File: src/rtl/alu_seq_pkg.sv
// Shared types and constants for the ALU/register-file command sequencer.
// Optional build macro: ALU_SEQ_OF_TRAP_EN (suppresses write-back on add/sub overflow).
package alu_seq_pkg;

    localparam int DATA_W_DEF = 32;
    localparam int ADDR_W_DEF = 5;
    localparam int CNT_W_DEF  = 16;

    typedef enum logic [1:0] {
        IDLE = 2'd0,
        READ = 2'd1,
        WB   = 2'd2,
        RESP = 2'd3
    } seq_state_e;

    localparam logic [2:0] OP_AND = 3'd0;
    localparam logic [2:0] OP_OR  = 3'd1;
    localparam logic [2:0] OP_XOR = 3'd2;
    localparam logic [2:0] OP_NOR = 3'd3;
    localparam logic [2:0] OP_ADD = 3'd4;
    localparam logic [2:0] OP_SUB = 3'd5;
    localparam logic [2:0] OP_SLT = 3'd6;
    localparam logic [2:0] OP_SLL = 3'd7;

    // Opcodes whose OF flag is meaningful (signed add/sub)
    function automatic logic is_arith(input logic [2:0] op);
        return (op == OP_ADD) || (op == OP_SUB);
    endfunction

endpackage

File: src/rtl/alu_reg_sequencer.sv
// Command-driven initiator for the register-file/ALU datapath: one operation
// per command handshake, result and flags returned on a valid/ready response.
// Optional build macro: ALU_SEQ_OF_TRAP_EN -- an add/sub with OF=1 skips the
// register write (rsp_wrote=0) while keeping the same four-cycle sequence.
//
// state | meaning
// ------+------------------------------------------------------------
// IDLE  | cmd_ready=1, waiting for a command
// READ  | addresses/opcode driven, F/ZF/OF captured at end of cycle
// WB    | datapath outputs held, Write_Reg pulsed if write-back enabled
// RESP  | rsp_valid=1 until rsp_ready, then count and return to IDLE
module alu_reg_sequencer
    import alu_seq_pkg::*;
#(
    parameter int DATA_W = DATA_W_DEF,
    parameter int ADDR_W = ADDR_W_DEF,
    parameter int CNT_W  = CNT_W_DEF
) (
    input  logic              clk,
    input  logic              Reset_n,
    input  logic              cmd_valid,
    output logic              cmd_ready,
    input  logic [2:0]        cmd_op,
    input  logic [ADDR_W-1:0] cmd_rs,
    input  logic [ADDR_W-1:0] cmd_rt,
    input  logic [ADDR_W-1:0] cmd_rd,
    input  logic              cmd_wb,
    output logic [ADDR_W-1:0] R_Addr_A,
    output logic [ADDR_W-1:0] R_Addr_B,
    output logic [ADDR_W-1:0] W_Addr,
    output logic [2:0]        ALU_OP,
    output logic              Write_Reg,
    input  logic [DATA_W-1:0] F,
    input  logic              ZF,
    input  logic              OF,
    output logic              rsp_valid,
    input  logic              rsp_ready,
    output logic [DATA_W-1:0] rsp_data,
    output logic              rsp_zf,
    output logic              rsp_of,
    output logic              rsp_wrote,
    output logic [CNT_W-1:0]  ops_done
);

    seq_state_e state;
    logic       wb_q;
    logic       wr_en;

    // Write-back decision made at the end of READ from the latched command
    // and the flag being captured on that same edge.
    always_comb begin
        wr_en = wb_q;
`ifdef ALU_SEQ_OF_TRAP_EN
        if (is_arith(ALU_OP) && OF) begin
            wr_en = 1'b0;
        end
`endif
    end

    // Sequencer FSM with all outputs registered; reset forces IDLE and
    // drops Write_Reg immediately.
    always_ff @(posedge clk or negedge Reset_n) begin
        if (!Reset_n) begin
            state     <= IDLE;
            cmd_ready <= 1'b1;
            wb_q      <= 1'b0;
            R_Addr_A  <= '0;
            R_Addr_B  <= '0;
            W_Addr    <= '0;
            ALU_OP    <= '0;
            Write_Reg <= 1'b0;
            rsp_valid <= 1'b0;
            rsp_data  <= '0;
            rsp_zf    <= 1'b0;
            rsp_of    <= 1'b0;
            rsp_wrote <= 1'b0;
            ops_done  <= '0;
        end else begin
            case (state)
                IDLE: begin
                    if (cmd_valid && cmd_ready) begin
                        R_Addr_A  <= cmd_rs;
                        R_Addr_B  <= cmd_rt;
                        W_Addr    <= cmd_rd;
                        ALU_OP    <= cmd_op;
                        wb_q      <= cmd_wb;
                        cmd_ready <= 1'b0;
                        state     <= READ;
                    end
                end
                READ: begin
                    rsp_data  <= F;
                    rsp_zf    <= ZF;
                    rsp_of    <= OF;
                    rsp_wrote <= wr_en;
                    Write_Reg <= wr_en;
                    state     <= WB;
                end
                WB: begin
                    Write_Reg <= 1'b0;
                    R_Addr_A  <= '0;
                    R_Addr_B  <= '0;
                    W_Addr    <= '0;
                    ALU_OP    <= '0;
                    rsp_valid <= 1'b1;
                    state     <= RESP;
                end
                RESP: begin
                    if (rsp_ready) begin
                        rsp_valid <= 1'b0;
                        ops_done  <= ops_done + CNT_W'(1);
                        cmd_ready <= 1'b1;
                        state     <= IDLE;
                    end
                end
                default: begin
                    state     <= IDLE;
                    cmd_ready <= 1'b1;
                    Write_Reg <= 1'b0;
                    rsp_valid <= 1'b0;
                end
            endcase
        end
    end

endmodule

File: config.mk
export PLATFORM = ihp-sg13g2
export DESIGN_NAME = alu_reg_sequencer
export DESIGN_NICKNAME = d
export VERILOG_FILES = /design/src/rtl/alu_seq_pkg.sv /design/src/rtl/alu_reg_sequencer.sv
export SDC_FILE = /design/constraint.sdc
export NUM_CORES = 1
export LEC_CHECK = 0
export BUFFER_PORTS_ARGS = -buffer_cell sg13g2_buf_2
export CORE_MARGIN = 20
export CORE_UTILIZATION = 49
export DETAILED_ROUTE_END_ITERATION = 10
export PLACE_DENSITY = 0.82
export SETUP_SLACK_MARGIN = 0.05
export SLEW_MARGIN = 20
export SYNTH_ARGS = -nofsm -noshare
export SYNTH_HDL_FRONTEND = slang
export SYNTH_SLANG_ARGS = --single-unit
File: constraint.sdc
create_clock -name clk -period 1.3 [get_ports clk]
set_clock_uncertainty 0.05 [all_clocks]
set_input_delay 0 -clock clk [delete_from_list [all_inputs] [get_ports clk]]
set_output_delay 0 -clock clk [all_outputs]
set_load 0.02 [all_outputs]
==> impl.org, run 1 <==
** Min path
- Type of the tightest min-delay check :: input port to flop

** Synthesis
- Ys Warns :: 1
- After synthesis the netlist holds a flip-flop and latch count of 75.
- Average instance area after synthesis :: between 20 and 30 sq um
- Count of different cell masters after synthesis :: 24
- Share of the yosys chip area belonging to registers :: between 60% and 70%
- Cell Area, Synth :: between 0.005 and 0.006 sq mm
- Synthesis produced between 200 and 250 cells.
- When the netlist entered floorplanning its net count stood at 269.

** STA
- The number of max-fanout violations in the final report came to 1.
- Final hold analysis gives a worst-case slack of around 0.17 ns.
- Remaining max-slew budget at the tightest pin :: around 89%
- Transition time at the pin with the least slew margin :: ~0.28 ns
- The final number of max-transition violations is 0.
- Dividing the final minimum period by the clock period gives between 90% and 100%.
- Setup violations remaining at the end of the flow were counted as 0.
- Timing would allow up to approximately 0.85 GHz.
- Minimum clock period :: about 1.2 ns
- The final hold violation count came to 0.
- Setup repair after global routing left no endpoint under its margin.
- Setup TNS :: 0 ns

** Drt
- The detailed router finished its first iteration with 210 violations.
- Overall via count from detail_route :: between 2000 and 3000
- DRT Metal2 WL :: 8070 microns
- Vias per std cell :: 5.83
- 1st-pass router iterations :: 4
- Number of routed nets with antenna violations :: 0
- The routed design has around 14000 microns of wire.
- After detailed routing, the Metal3 layer carries roughly 5400 microns of wire.
- Count of unresolved DRC violations after routing :: 0
- Routed length on Metal4 :: 670 microns
- After detailed routing, the average wire length per cell comes to ~32 microns.

** GRT
- Across every metal layer, demand over resource in global routing totals under 10%.
- The initial antenna violation count is 0.
- Number of global-route vias before repair :: about 2600
- The first global-routing pass estimated between 20000 and 25000 microns of wire.
- Maximum number of pins on one net before global-route repair :: 17
- GR Overflow Total :: 0

** Placed design
- Port buffering added approximately 130 buffers.
- Routability-driven placement finished with a final weighted congestion of between 0.5 and 0.6.
- The wire-length estimate of the detail-placed layout is between 9000 and 10000 microns.
- Total placed cells including tap cells :: approximately 360

** Clock tree
- Clock buffer depth :: 2
- Number of CTS-inserted buffers :: 17
- The clock drives 75 sinks.
- Number of levels in the clock H-tree :: 4
- TritonCTS clock tree :: built
- The later pin in the worst-skew pair is clocked with a latency of between 0.3 and 0.4 ns.
- The cell sitting at the root of the clock tree is a buf_4.
- After clock tree synthesis, the clock-pin slew on the worst setup and hold paths is approximately 0.040 ns.

** Setup path
- The worst setup path is captured at a flop.
- Element type at the critical path start :: flop
- STA puts the critical path data required time at about 1.5 ns.
- CP Class :: flop to flop
- The critical path goes through buf_1 > nor3_2 > buf_1 > a22oi_1 > inv_1.
- Along the worst path, the maximum fanout reaches 7.
- Data on the critical path arrives at its endpoint at around 1.3 ns.
- Among the stages of the critical path, the cell type that occurs most often is buf_1.
- Critical Path Slowest Stage Cell :: nor3_2
- In this design, the stage delay of the slowest critical-path cell is between 0.2 and 0.3 ns.

** Floorplan
- Standard cell core area :: about 0.011 sq mm
- Initial Util :: approximately half
- From left edge to right edge, the die measures between 100 and 150 microns.
- During I/O placement, the number of pins put on the boundary was approximately 130.
- Full die area :: approximately 0.021 sq mm
- Well-tap cell count :: 0
- Height of the die :: 145 microns
- The floorplan has 27 rows.

** Outcome
- Outcome :: complete, but fails checks
- The checks that failed: max-fanout violations.

** Power and ir drop
- Power density normalized to cell area :: 1140 mW/mm^2
- Proportion of power drawn by the clock network :: roughly 17%
- Sequential cells burn between 50 and 60% of the power.
- Fraction of power spent switching nets :: around a quarter
- The analysis attributes to net switching a power of roughly 2400 uW.
- Fraction of power consumed by combinational cells :: 30.3%
- In this run the static leakage power is 0.249 uW.
- VDD IR-drop max :: approximately 0.012 V
- Internal portion of total power :: between 6000 and 7000 uW

** Finish
- Leaving out fill and tap cells, the most frequent cell in the layout is buf_2.
- The finished layout holds 441 standard cells, fillers aside.
- Area grow syn2layout :: 48.9%
- In the layout the commonest cells are buf_2, dfrbpq_1, dlygate4sd3_1.
- The net count of the finished layout is ~500.
- Diode count :: 0
- Layout cell share with drive strength beyond 1 :: a little over a third

** Flow run
- Max-cap violations in this run came to 0.
==> worst max-delay path, delay by kind of cell (launching register included) <==
kind | cells | cell delay (ns)
buffers and inverters | 3 | 0.43
and+or+nand+nor | 1 | 0.27
AOI/OAI and AO/OA | 1 | 0.12
DFF | 1 | 0.18
==> what timing repair did <==
action / in CTS / in global routing
hold buffers: 56 / 0
gates resized for setup: 0 / 1
endpoints found under the hold margin: 65 / 0
setup endpoints to repair: 0 / 4
setup buffers: 0 / 5
==> area by class of cell <==
class | instances | area, sq um
sequential | 75 | 3670
fill | 396 | 2670
timing repair buffer | 217 | 2360
multi-input combinational | 106 | 1450
clock buffer | 17 | 392
inverter | 21 | 114
clock inverter | 5 | 27.2
==> state kept, by name, summed over array words and instances, names as in the netlist <==
| name | cells |
|---|---|
| rsp_of | 1 |
| rsp_wrote | 1 |
| wb_q | 1 |
| state | 2 |
| R_Addr_A | 5 |
| cmd_ready | 1 |
| W_Addr | 5 |
| ops_done | 16 |
| rsp_zf | 1 |
| rsp_valid | 1 |
| R_Addr_B | 5 |
| Write_Reg | 1 |
| rsp_data | 32 |
| ALU_OP | 3 |
==> through the flow <==
stage / area, sq um / util [%] / total power [uW] / setup WS, ns
after global routing: 8010 / 75.0 / 9480 / 0.0496
after detailed placement: 6640 / 62.2 / 7380 / 0.125
after global placement: 6640 / 62.2 / 7290 / 0.171
after CTS: 7980 / 74.7 / 9020 / 0.112
final: 8010 / 75.0 / 9130 / 0.123
after floorplan: 5380 / - / 6300 / 0.218
==> cells in the mapped netlist <==
cell type	number	share of area [%]
xnor2_1	13	3.5
nor3_2	1	0.30
nor2b_1	2	0.34
mux2_2	1	0.37
a21o_1	2	0.47
dfrbpq_1	75	68
and4_2	1	0.30
mux2_1	36	12
and3_1	2	0.47
a21oi_1	2	0.34
xor2_1	3	0.81
and4_1	2	0.54
and2_1	2	0.34
o21ai_1	2	0.34
nand4_1	3	0.61
buf_1	2	0.27
nor2_1	2	0.27
buf_8	4	1.8
nand3_1	5	0.84
inv_1	21	2.1
nand2b_1	1	0.17
buf_2	4	0.67
a22oi_1	19	3.8
nand2_1	7	0.94
==> power groups by stage <==
stage / Combinational [uW] / Sequential (uW) / Clock, uW
after CTS: 2670 / 4800 / 1550
final: 2760 / 4830 / 1540
after detailed placement: 2560 / 4820 / 0
after floorplan: 1050 / 5240 / 0
after global placement: 2500 / 4790 / 0
after global routing: 2920 / 4900 / 1660
==> path summary, 6_finish.rpt <==
path / startpoint / endpoint / slack [ns] / cells past startpoint
min: rsp_ready / state[0] / 0.17 / 3
max: state[0] / W_Addr[3] / 0.12 / 5
max reg2reg: state[0] / W_Addr[3] / 0.12 / 5
min in group asynchronous: Reset_n / rsp_data[24] / 0.21 / 2
min reg2reg: ops_done[15] / ops_done[15] / 0.23 / 1
max in group asynchronous: Reset_n / W_Addr[0] / 0.55 / 4
==> per-layer routing <==
layer / vias up / share of wire (%) / GRT usage, %
Metal5: - / 0 / 0
Metal4: 0 / 4.7 / 0.659
Metal3: 103 / 38 / 12.0
Metal2: 1218 / 57 / 25.0
Metal1: 1248 / - / -
==> logic make-up (layout without fill, tap and decap cells) <==
| family | Yosys count | in the layout | share of synthesized area (%) |
|---|---|---|---|
| multiplexers | 37 | 37 | 12.5 |
| buffers and inverters | 31 | 260 | 4.82 |
| AND/OR/NAND/NOR | 28 | 28 | 5.12 |
| AO/OA/AOI/OAI | 25 | 25 | 4.98 |
| XOR/XNOR | 16 | 16 | 4.31 |
| flip-flops | 75 | 75 | 68.3 |
(Power assumes the default switching activity.)
==> inputs of run 2 (changes only) <==
--- a/config.mk
+++ b/config.mk
@@ -7,9 +7,9 @@
 export LEC_CHECK = 0
 export BUFFER_PORTS_ARGS = -buffer_cell sg13g2_buf_2
 export CORE_MARGIN = 20
-export CORE_UTILIZATION = 49
+export CORE_UTILIZATION = 51
 export DETAILED_ROUTE_END_ITERATION = 10
-export PLACE_DENSITY = 0.82
+export PLACE_DENSITY = 0.85
 export SETUP_SLACK_MARGIN = 0.05
 export SLEW_MARGIN = 20
 export SYNTH_ARGS = -nofsm -noshare
==> constraint.sdc (replaced) <==
create_clock -name clk -period 1.5 [get_ports clk]
set_clock_uncertainty 0.05 [all_clocks]
set_input_delay 0 -clock clk [delete_from_list [all_inputs] [get_ports clk]]
set_output_delay 0 -clock clk [all_outputs]
set_load 0.02 [all_outputs]
==> run 2 against run 1 <==
The run still ends with max-fanout violations unresolved. Register-to-register slack improved by 0.04 ns. Hold slack got worse by 0.023 ns. Critical path depth decreased by 1. Die area decreased by 2.8%. Power decreased by 14%. Non-clock buffer count increased by 1. Combinational power decreased by 14%. Global-route usage decreased by 0.068 points. Sequential share of layout area decreased by 0.10 points. First-iteration DRC count decreased by 24%. Clock power decreased by 14%. Critical path type unchanged. Highest routed layer unchanged.
==> impl.org, run 2 (synthesized netlist as in run 1, its figures left out) <==
** Outcome
- Violated checks :: max-fanout violations
- The flow ran to the end, but the final reports show violations.

** Drt
- Using the TritonRoute via totals, the vias-per-cell ratio works out to 5.43.
- Wires add up to roughly 13000 microns.
- 1st-pass router iterations :: 4
- The routed layout has between 2000 and 2500 vias.
- Number of routed nets with antenna violations :: 0
- Count of routing violations after the opening detailed-route iteration :: ~160
- Wire length per cell after detailed routing :: approximately 30 microns
- In the routed design, unresolved DRC markers number 0.

** Finish
- Leaving out fill and tap cells, the most frequent cells in the layout are buf_2, dfrbpq_1, dlygate4sd3_1.
- Number of nets in the layout :: about 500
- The number of antenna diodes in the final layout is 0.
- Leaving out fill and tap cells, the most frequent cell in the layout is buf_2.
- Area grow syn2layout :: 49.2%
- Filler Cell Count :: 355
- In the final layout, the share of cells above drive strength 1 is 34.4%.
- Regs by FF count :: rsp_data (32), ops_done (16)
- The count of cells in the finished layout, fillers not included, comes to between 400 and 500.
- Register with the highest flop count :: rsp_data
- Number of flip-flops in the largest register :: 32

** GRT
- Entering global routing, the biggest net connects 17 pins.
- GRT Total Usage :: 8.92%
- Global-route wire length before repair :: 19100 microns
- The number of global-route vias before repair came to between 2000 and 2500.
- The initial antenna violation count was 0.
- GR Overflow Total :: 0

** Floorplan
- For this design the top-level I/O count stands at 129.
- The floorplan step defined a die boundary enclosing 0.0204 sq mm.
- In this run the core area contains 26 standard-cell rows.
- Die width :: ~140 microns
- Well-tap cell count :: 0
- The die is roughly 140 microns tall.
- Once the floorplan was initialized, standard cells occupied 53.6% of the core.
- The core region is roughly 0.01 sq mm.

** Clock tree
- The H-tree generated during clock tree synthesis spans 4 levels.
- Number of gates resized after CTS :: 0
- Clock buffer depth :: 2
- Buffer cell driving the clock tree root :: buf_4
- CTS sink cnt :: between 70 and 80
- After clock tree synthesis, the clock-pin slew on the worst setup and hold paths is about 0.030 ns.
- At the later pin of the worst-skew pair, clock insertion delay measures around 0.33 ns.
- Number of CTS-inserted buffers :: 17
- TritonCTS built the clock tree.

** Placed design
- Summed over all nets, the half-perimeter wirelength after detailed placement is about 8900 microns.
- At the end of routability-driven placement, the weighted congestion stood at roughly 0.56.
- Port buffering added roughly 130 buffers.
- Total placed cells including tap cells :: 357

** Setup path
- The critical path in this run is classified as flop to flop.
- STA classifies the critical path startpoint as a flop.
- Crit-path max FO :: 7
- The kind of cell with the highest combined delay along the critical path is buffers and inverters.
- The largest individual stage delay along the critical path comes from the cell dlygate4sd3_1.
- Required time of the critical path :: approximately 1.7 ns
- STA puts the critical path data arrival time at ~1.5 ns.
- Traced cell by cell, the critical path runs through buf_1 > nor3_2 > mux2_1 > dlygate4sd3_1.
- Critical path buffers and inverters :: 2
- Kind of end point of the critical path :: flop
- On the worst path, the slowest cell contributes a delay of 0.37 ns.

** STA
- For the final routed database, the setup TNS stands at 0 ns.
- The worst path uses between 80 and 90% of the clock period.
- Final worst hold slack :: between 0.15 and 0.2 ns
- Setup violators final :: 0
- Max Freq :: 0.746 GHz
- Transition time at the pin with the least slew margin :: 0.274 ns
- Final hold violation count :: 0
- Setup repair after global routing left no endpoint under its margin.
- The final number of max-transition violations was 0.
- Minimum clock period :: around 1.3 ns
- The number of max-fanout violations in the final report came to 1.
- In this run the tightest slew margin relative to its limit is between 80% and 90%.

** Min path
- In this run the worst hold path is classified as input port to flop.

** Flow run
- Count of maximum capacitance violations :: 0

** Power and ir drop
- LEAKAGE :: between 0.2 and 0.25 uW
- VDD IR-drop max :: 0.00821 V
- In this run the power density over the cells is roughly 980 mW/mm^2.
[run 2: changes by cell type in the layout (fill, tap and decap cells not counted), sizes merged]
cell,before,now
buf,178,174
dlygate4sd3,56,61
[run 2: layout make-up]
class                      instances  area [sq um]  area share, %
multi-input combinational        106          1450           18.0
sequential                        75          3670           45.7
inverter                          21           114           1.42
timing repair buffer             218          2380           29.6
clock buffer                      17           392           4.88
clock inverter                     5          27.2          0.339
[run 2: final timing paths]
check / startpoint / to / slack, ns / cells after the start
max in group asynchronous: Reset_n / cmd_ready / 0.62 / 4
max: state[0] / wb_q / 0.16 / 4
min: rsp_ready / state[0] / 0.15 / 3
min in group asynchronous: Reset_n / rsp_data[7] / 0.24 / 2
min reg2reg: ops_done[15] / ops_done[15] / 0.24 / 1
max reg2reg: state[0] / wb_q / 0.16 / 4
[run 2: through the flow]
stage	worst slack (ns)	cell area (sq um)	util, %	power (uW)
floorplan	0.418	5380	-	5460
global placement	0.337	6600	65.7	6260
detailed placement	0.264	6600	65.7	6330
CTS	0.168	8020	79.8	7820
global route	0.100	8030	79.9	8170
finish	0.160	8030	79.9	7860
[run 2: worst reg2reg max path, delay by kind of cell, from the launching register on]
family                 cells  stage delay, ns
buffers and inverters      2            0.50
DFF                        1            0.18
muxes                      1            0.22
and+or+nand+nor            1            0.27
[run 2: routing by layer]
| metal | vias to the layer above | GRT usage (%) | wire length [microns] |
|---|---|---|---|
| Metal3 | 48 | 12.4 | 5190 |
| Metal4 | 0 | 0 | 219 |
| Metal1 | 1251 | - | - |
| Metal2 | 1102 | 24.8 | 7800 |
| Metal5 | - | 0 | 0 |
[run 2: where the power goes]
part	switching, uW	internal [uW]
clock network	513	813
registers	321	3850
logic	1190	1170
[run 2: repair_timing]
| item | CTS | global route |
|---|---|---|
| hold buffers | 61 | 0 |
| setup buffers | 0 | 2 |
| hold endpoints to repair | 63 | 0 |
| endpoints found under the setup margin | 0 | 4 |
==> inputs of run 3 (changes only) <==
--- a/config.mk
+++ b/config.mk
@@ -5,6 +5,7 @@
 export SDC_FILE = /design/constraint.sdc
 export NUM_CORES = 1
 export LEC_CHECK = 0
+export ABC_AREA = 1
 export BUFFER_PORTS_ARGS = -buffer_cell sg13g2_buf_2
 export CORE_MARGIN = 20
 export CORE_UTILIZATION = 51
==> run 3 against run 2 <==
Die area is 0.12% lower. The run still ends with max-fanout violations unresolved. Final cell count up 7.7%. Global-route usage grew 0.24 points. Largest cell class unchanged. Combinational power hardly changed. Maximum frequency down 2.3%. Critical endpoint is now ops_done[15]. Flip-flop and latch count unchanged. Highest routed layer unchanged. Setup slack got worse by 0.032 ns. Critical path depth grew 4. Clock-buffer cell count unchanged. Sequential share of layout area decreased by 0.58 points.
==> impl.org, run 3 <==
** Outcome
- Outcome :: complete, but fails checks
- The checks that failed: max-fanout violations.

** Placed design
- Placement-stage worst setup slack :: approximately 0.05 ns
- Final RePlAce weighted congestion :: roughly 0.52
- Half-perimeter wire length after detailed placement :: approximately 9500 microns
- Quantity of I/O buffers inserted on ports :: between 100 and 150

** STA
- Final period util :: 91.5%
- In this run the tightest slew margin relative to its limit is between 90% and 100%.
- Minimum clock period :: approximately 1.4 ns
- Max Freq :: 0.729 GHz
- Transition time at the pin with the least slew margin :: around 0.24 ns
- Setup violators final :: 0
- RSZ-0062 raised after global routing :: true
- Worst-case setup margin in the final layout :: 0.128 ns
- The final number of max-transition violations was 0.
- After routing, the total negative slack on setup checks comes to 0 ns.
- Number of max-fanout violations in the final report :: 1
- The final hold violation count is 0.

** Power and ir drop
- LEAKAGE :: ~0.20 uW
- Fraction of power consumed by combinational cells :: 30.4%
- VDD IR-drop max :: a little under 0.008 V
- Sequential cells burn a little over half of the power.
- For this design the ratio of total power to cell area is roughly 960 mW/mm^2.
- The analysis attributes to net switching a power of about 2100 uW.
- The clock network burns between 10% and 20% of the power.
- Net switching is a little over a quarter of the power.
- Internal portion of total power :: between 5000 and 6000 uW

** GRT
- Global-route wire length before repair :: a little under 20000 microns
- Number of global-route vias before repair :: between 2000 and 3000
- Initial antenna violation count :: 0
- Entering global routing, the biggest net connects 17 pins.
- After global routing the overflow that remains totals 0.
- GRT Total Usage :: under 10%

** Synthesis
- Cell accounting for the most synthesized area :: dfrbpq_1
- Share of the yosys chip area belonging to registers :: about two thirds
- Top-area cell type share of the netlist area :: slightly below 70%
- Counting every instance in the synthesized netlist gives between 200 and 250.
- Library cell with the highest instance count after synthesis :: dfrbpq_1
- Average instance area after synthesis :: about 23 sq um
- The cell area that synthesis handed to floorplanning was approximately 0.0054 sq mm.
- Top post-synthesis cells by area :: dfrbpq_1, mux2_1, nand2_1, o21ai_1, inv_1
- Synth Register Bits :: 75
- Count of different cell masters after synthesis :: 20
- Most common flop cell mapped by yosys :: dfrbpq_1
- Top post-synthesis cells by count :: dfrbpq_1, mux2_1, inv_1, nand2_1, o21ai_1
- Ys Warns :: 1
- Syn_nets :: about 300

** Drt
- Detailed routing inserted a total of ~2600 vias.
- The routed design has about 14000 microns of wire.
- After detailed routing, the number of remaining DRC violations is 0.
- Number of routed nets with antenna violations :: 0
- Count of routing violations after the opening detailed-route iteration :: approximately 170
- 1st-pass router iterations :: 4
- In the detailed route, the total length drawn on Metal3 is around 5800 microns.
- After detailed routing, the average wire length per cell comes to roughly 29 microns.
- Vias per std cell :: roughly 5.5
- DRT Metal2 WL :: about 7600 microns
- Routed length on Metal4 :: 411 microns

** Clock tree
- After clock tree synthesis, the clock-pin slew on the worst setup and hold paths is 0.03 ns.
- Counting along the longest clock path gives a buffer depth of 2.
- Buffer cell driving the clock tree root :: buf_4
- At the later pin of the worst-skew pair, clock insertion delay measures between 0.3 and 0.4 ns.
- CTS sink cnt :: 75
- TritonCTS clock tree :: built
- The H-tree generated during clock tree synthesis spans 4 levels.
- TritonCTS created 17 clock buffers.

** Finish
- In the final design database the tool counted between 500 and 600 nets.
- Commonest non-fill, non-tap cell in the layout :: buf_2
- In the layout the commonest cells are buf_2, dfrbpq_1, dlygate4sd3_1.
- 0 antenna diodes ended up in the layout.
- Area grow syn2layout :: 51.7%
- Layout cell share with drive strength beyond 1 :: roughly 34%
- Number of flip-flops in the largest register :: 32
- The largest registers in the layout are rsp_data (32), ops_done (16).
- Register with the highest flop count :: rsp_data

** Setup path
- STA puts the critical path data required time at 1.66 ns.
- The setup path with the least slack is of type flop to flop.
- Along the worst path, the maximum fanout reaches 5.
- The worst setup path is launched from a flop.
- Data on the critical path arrives at its endpoint at around 1.5 ns.
- Kind of end point of the critical path :: flop
- The critical path starts at ops_done[0].
- Critical register-to-register path startpoint :: ops_done[0]

** Floorplan
- The floorplan step set the die height to around 140 microns.
- The total area inside the core boundary comes to approximately 0.01 sq mm.
- Number of core rows :: 26
- In this run the count of I/O pins placed on the die edge is approximately 130.
- The initial utilization of the core area, before any placement, comes to between 50 and 60%.
- Die width :: 143 microns
- The design received a total of 0 well taps at floorplan.
- Full die area :: about 0.020 sq mm

** Min path
- The worst hold path begins at cmd_rt[4].
- The tightest min-delay check is of the input port to flop type.

** Flow run
- Count of maximum capacitance violations :: 0
==> run 3: cell families after synthesis <==
logic type / Yosys count / share of synthesized area, %
buffers and inverters: 38 / 4.15
AOI/OAI and AO/OA: 26 / 4.39
and+or+nand+nor: 54 / 8.58
xor gates and xnor gates: 10 / 2.70
muxes: 35 / 11.8
DFF: 75 / 68.4
==> run 3: worst paths after layout <==
kind	end	slack, ns	cells after the start
worst max-delay path	ops_done[15]	0.13	8
worst min-delay path	R_Addr_B[4]	0.16	4
worst max register to register	ops_done[15]	0.13	8
worst min register to register	ops_done[15]	0.22	1
max in group asynchronous	rsp_data[20]	0.62	4
min in group asynchronous	rsp_data[3]	0.24	2
==> run 3: worst max-delay path, cell delays in order (launching register included) <==
cell and delay (ns):
dfrbpq_2 0.21, nand2_2 0.05, nor2_2 0.07, nand3_1 0.12
nor3_2 0.11, nand4_1 0.18, nor3_2 0.20, nand3_1 0.15
xnor2_1 0.12
==> run 3: through the flow <==
| step | util (%) | total power (uW) | hold slack, ns | instances | instance area, sq um |
|---|---|---|---|---|---|
| 2_1_floorplan | - | 5330 | 0.0470 | 238 | 5370 |
| 3_3_place_gp | 66.6 | 6250 | 0.114 | 385 | 6690 |
| 3_5_place_dp | 66.6 | 6320 | 0.120 | 385 | 6690 |
| 4_1_cts | 80.5 | 7760 | 0.147 | 469 | 8090 |
| 5_1_grt | 81.1 | 8160 | 0.151 | 476 | 8150 |
| 6_report | 81.1 | 7840 | 0.161 | 476 | 8150 |
==> run 3: cell type report <==
type / count / area, sq um
multi-input cells: 125 / 1480
clock inverters: 5 / 27.2
flip-flops and latches: 75 / 3680
repair buffers: 223 / 2400
inverters: 31 / 172
fillers: 330 / 1900
clock buffers: 17 / 392
==> run 3: what timing repair did <==
action                                 in CTS  in global routing
endpoints found under the hold margin      63                  0
cloned                                      0                  0
pin swaps                                   4                  7
hold buffers                               58                  0
gates resized for setup                     0                  6
setup endpoints to repair                   3                  4
setup buffers                               4                  7
==> run 3: power by group through the flow <==
stage	Clock (uW)	Sequential (uW)	Combinational, uW
after CTS	1340	4110	2310
after floorplan	0	4510	821
after detailed placement	0	4130	2190
after global routing	1430	4190	2540
final	1330	4130	2380
after global placement	0	4090	2160
==> run 3: layer usage <==
| layer | vias up | track usage (%) | part of all wire (%) |
|---|---|---|---|
| Metal1 | 1311 | - | - |
| Metal4 | 0 | 0.187 | 3.0 |
| Metal5 | - | 0 | 0 |
| Metal3 | 67 | 12.9 | 42 |
| Metal2 | 1236 | 25.1 | 55 |
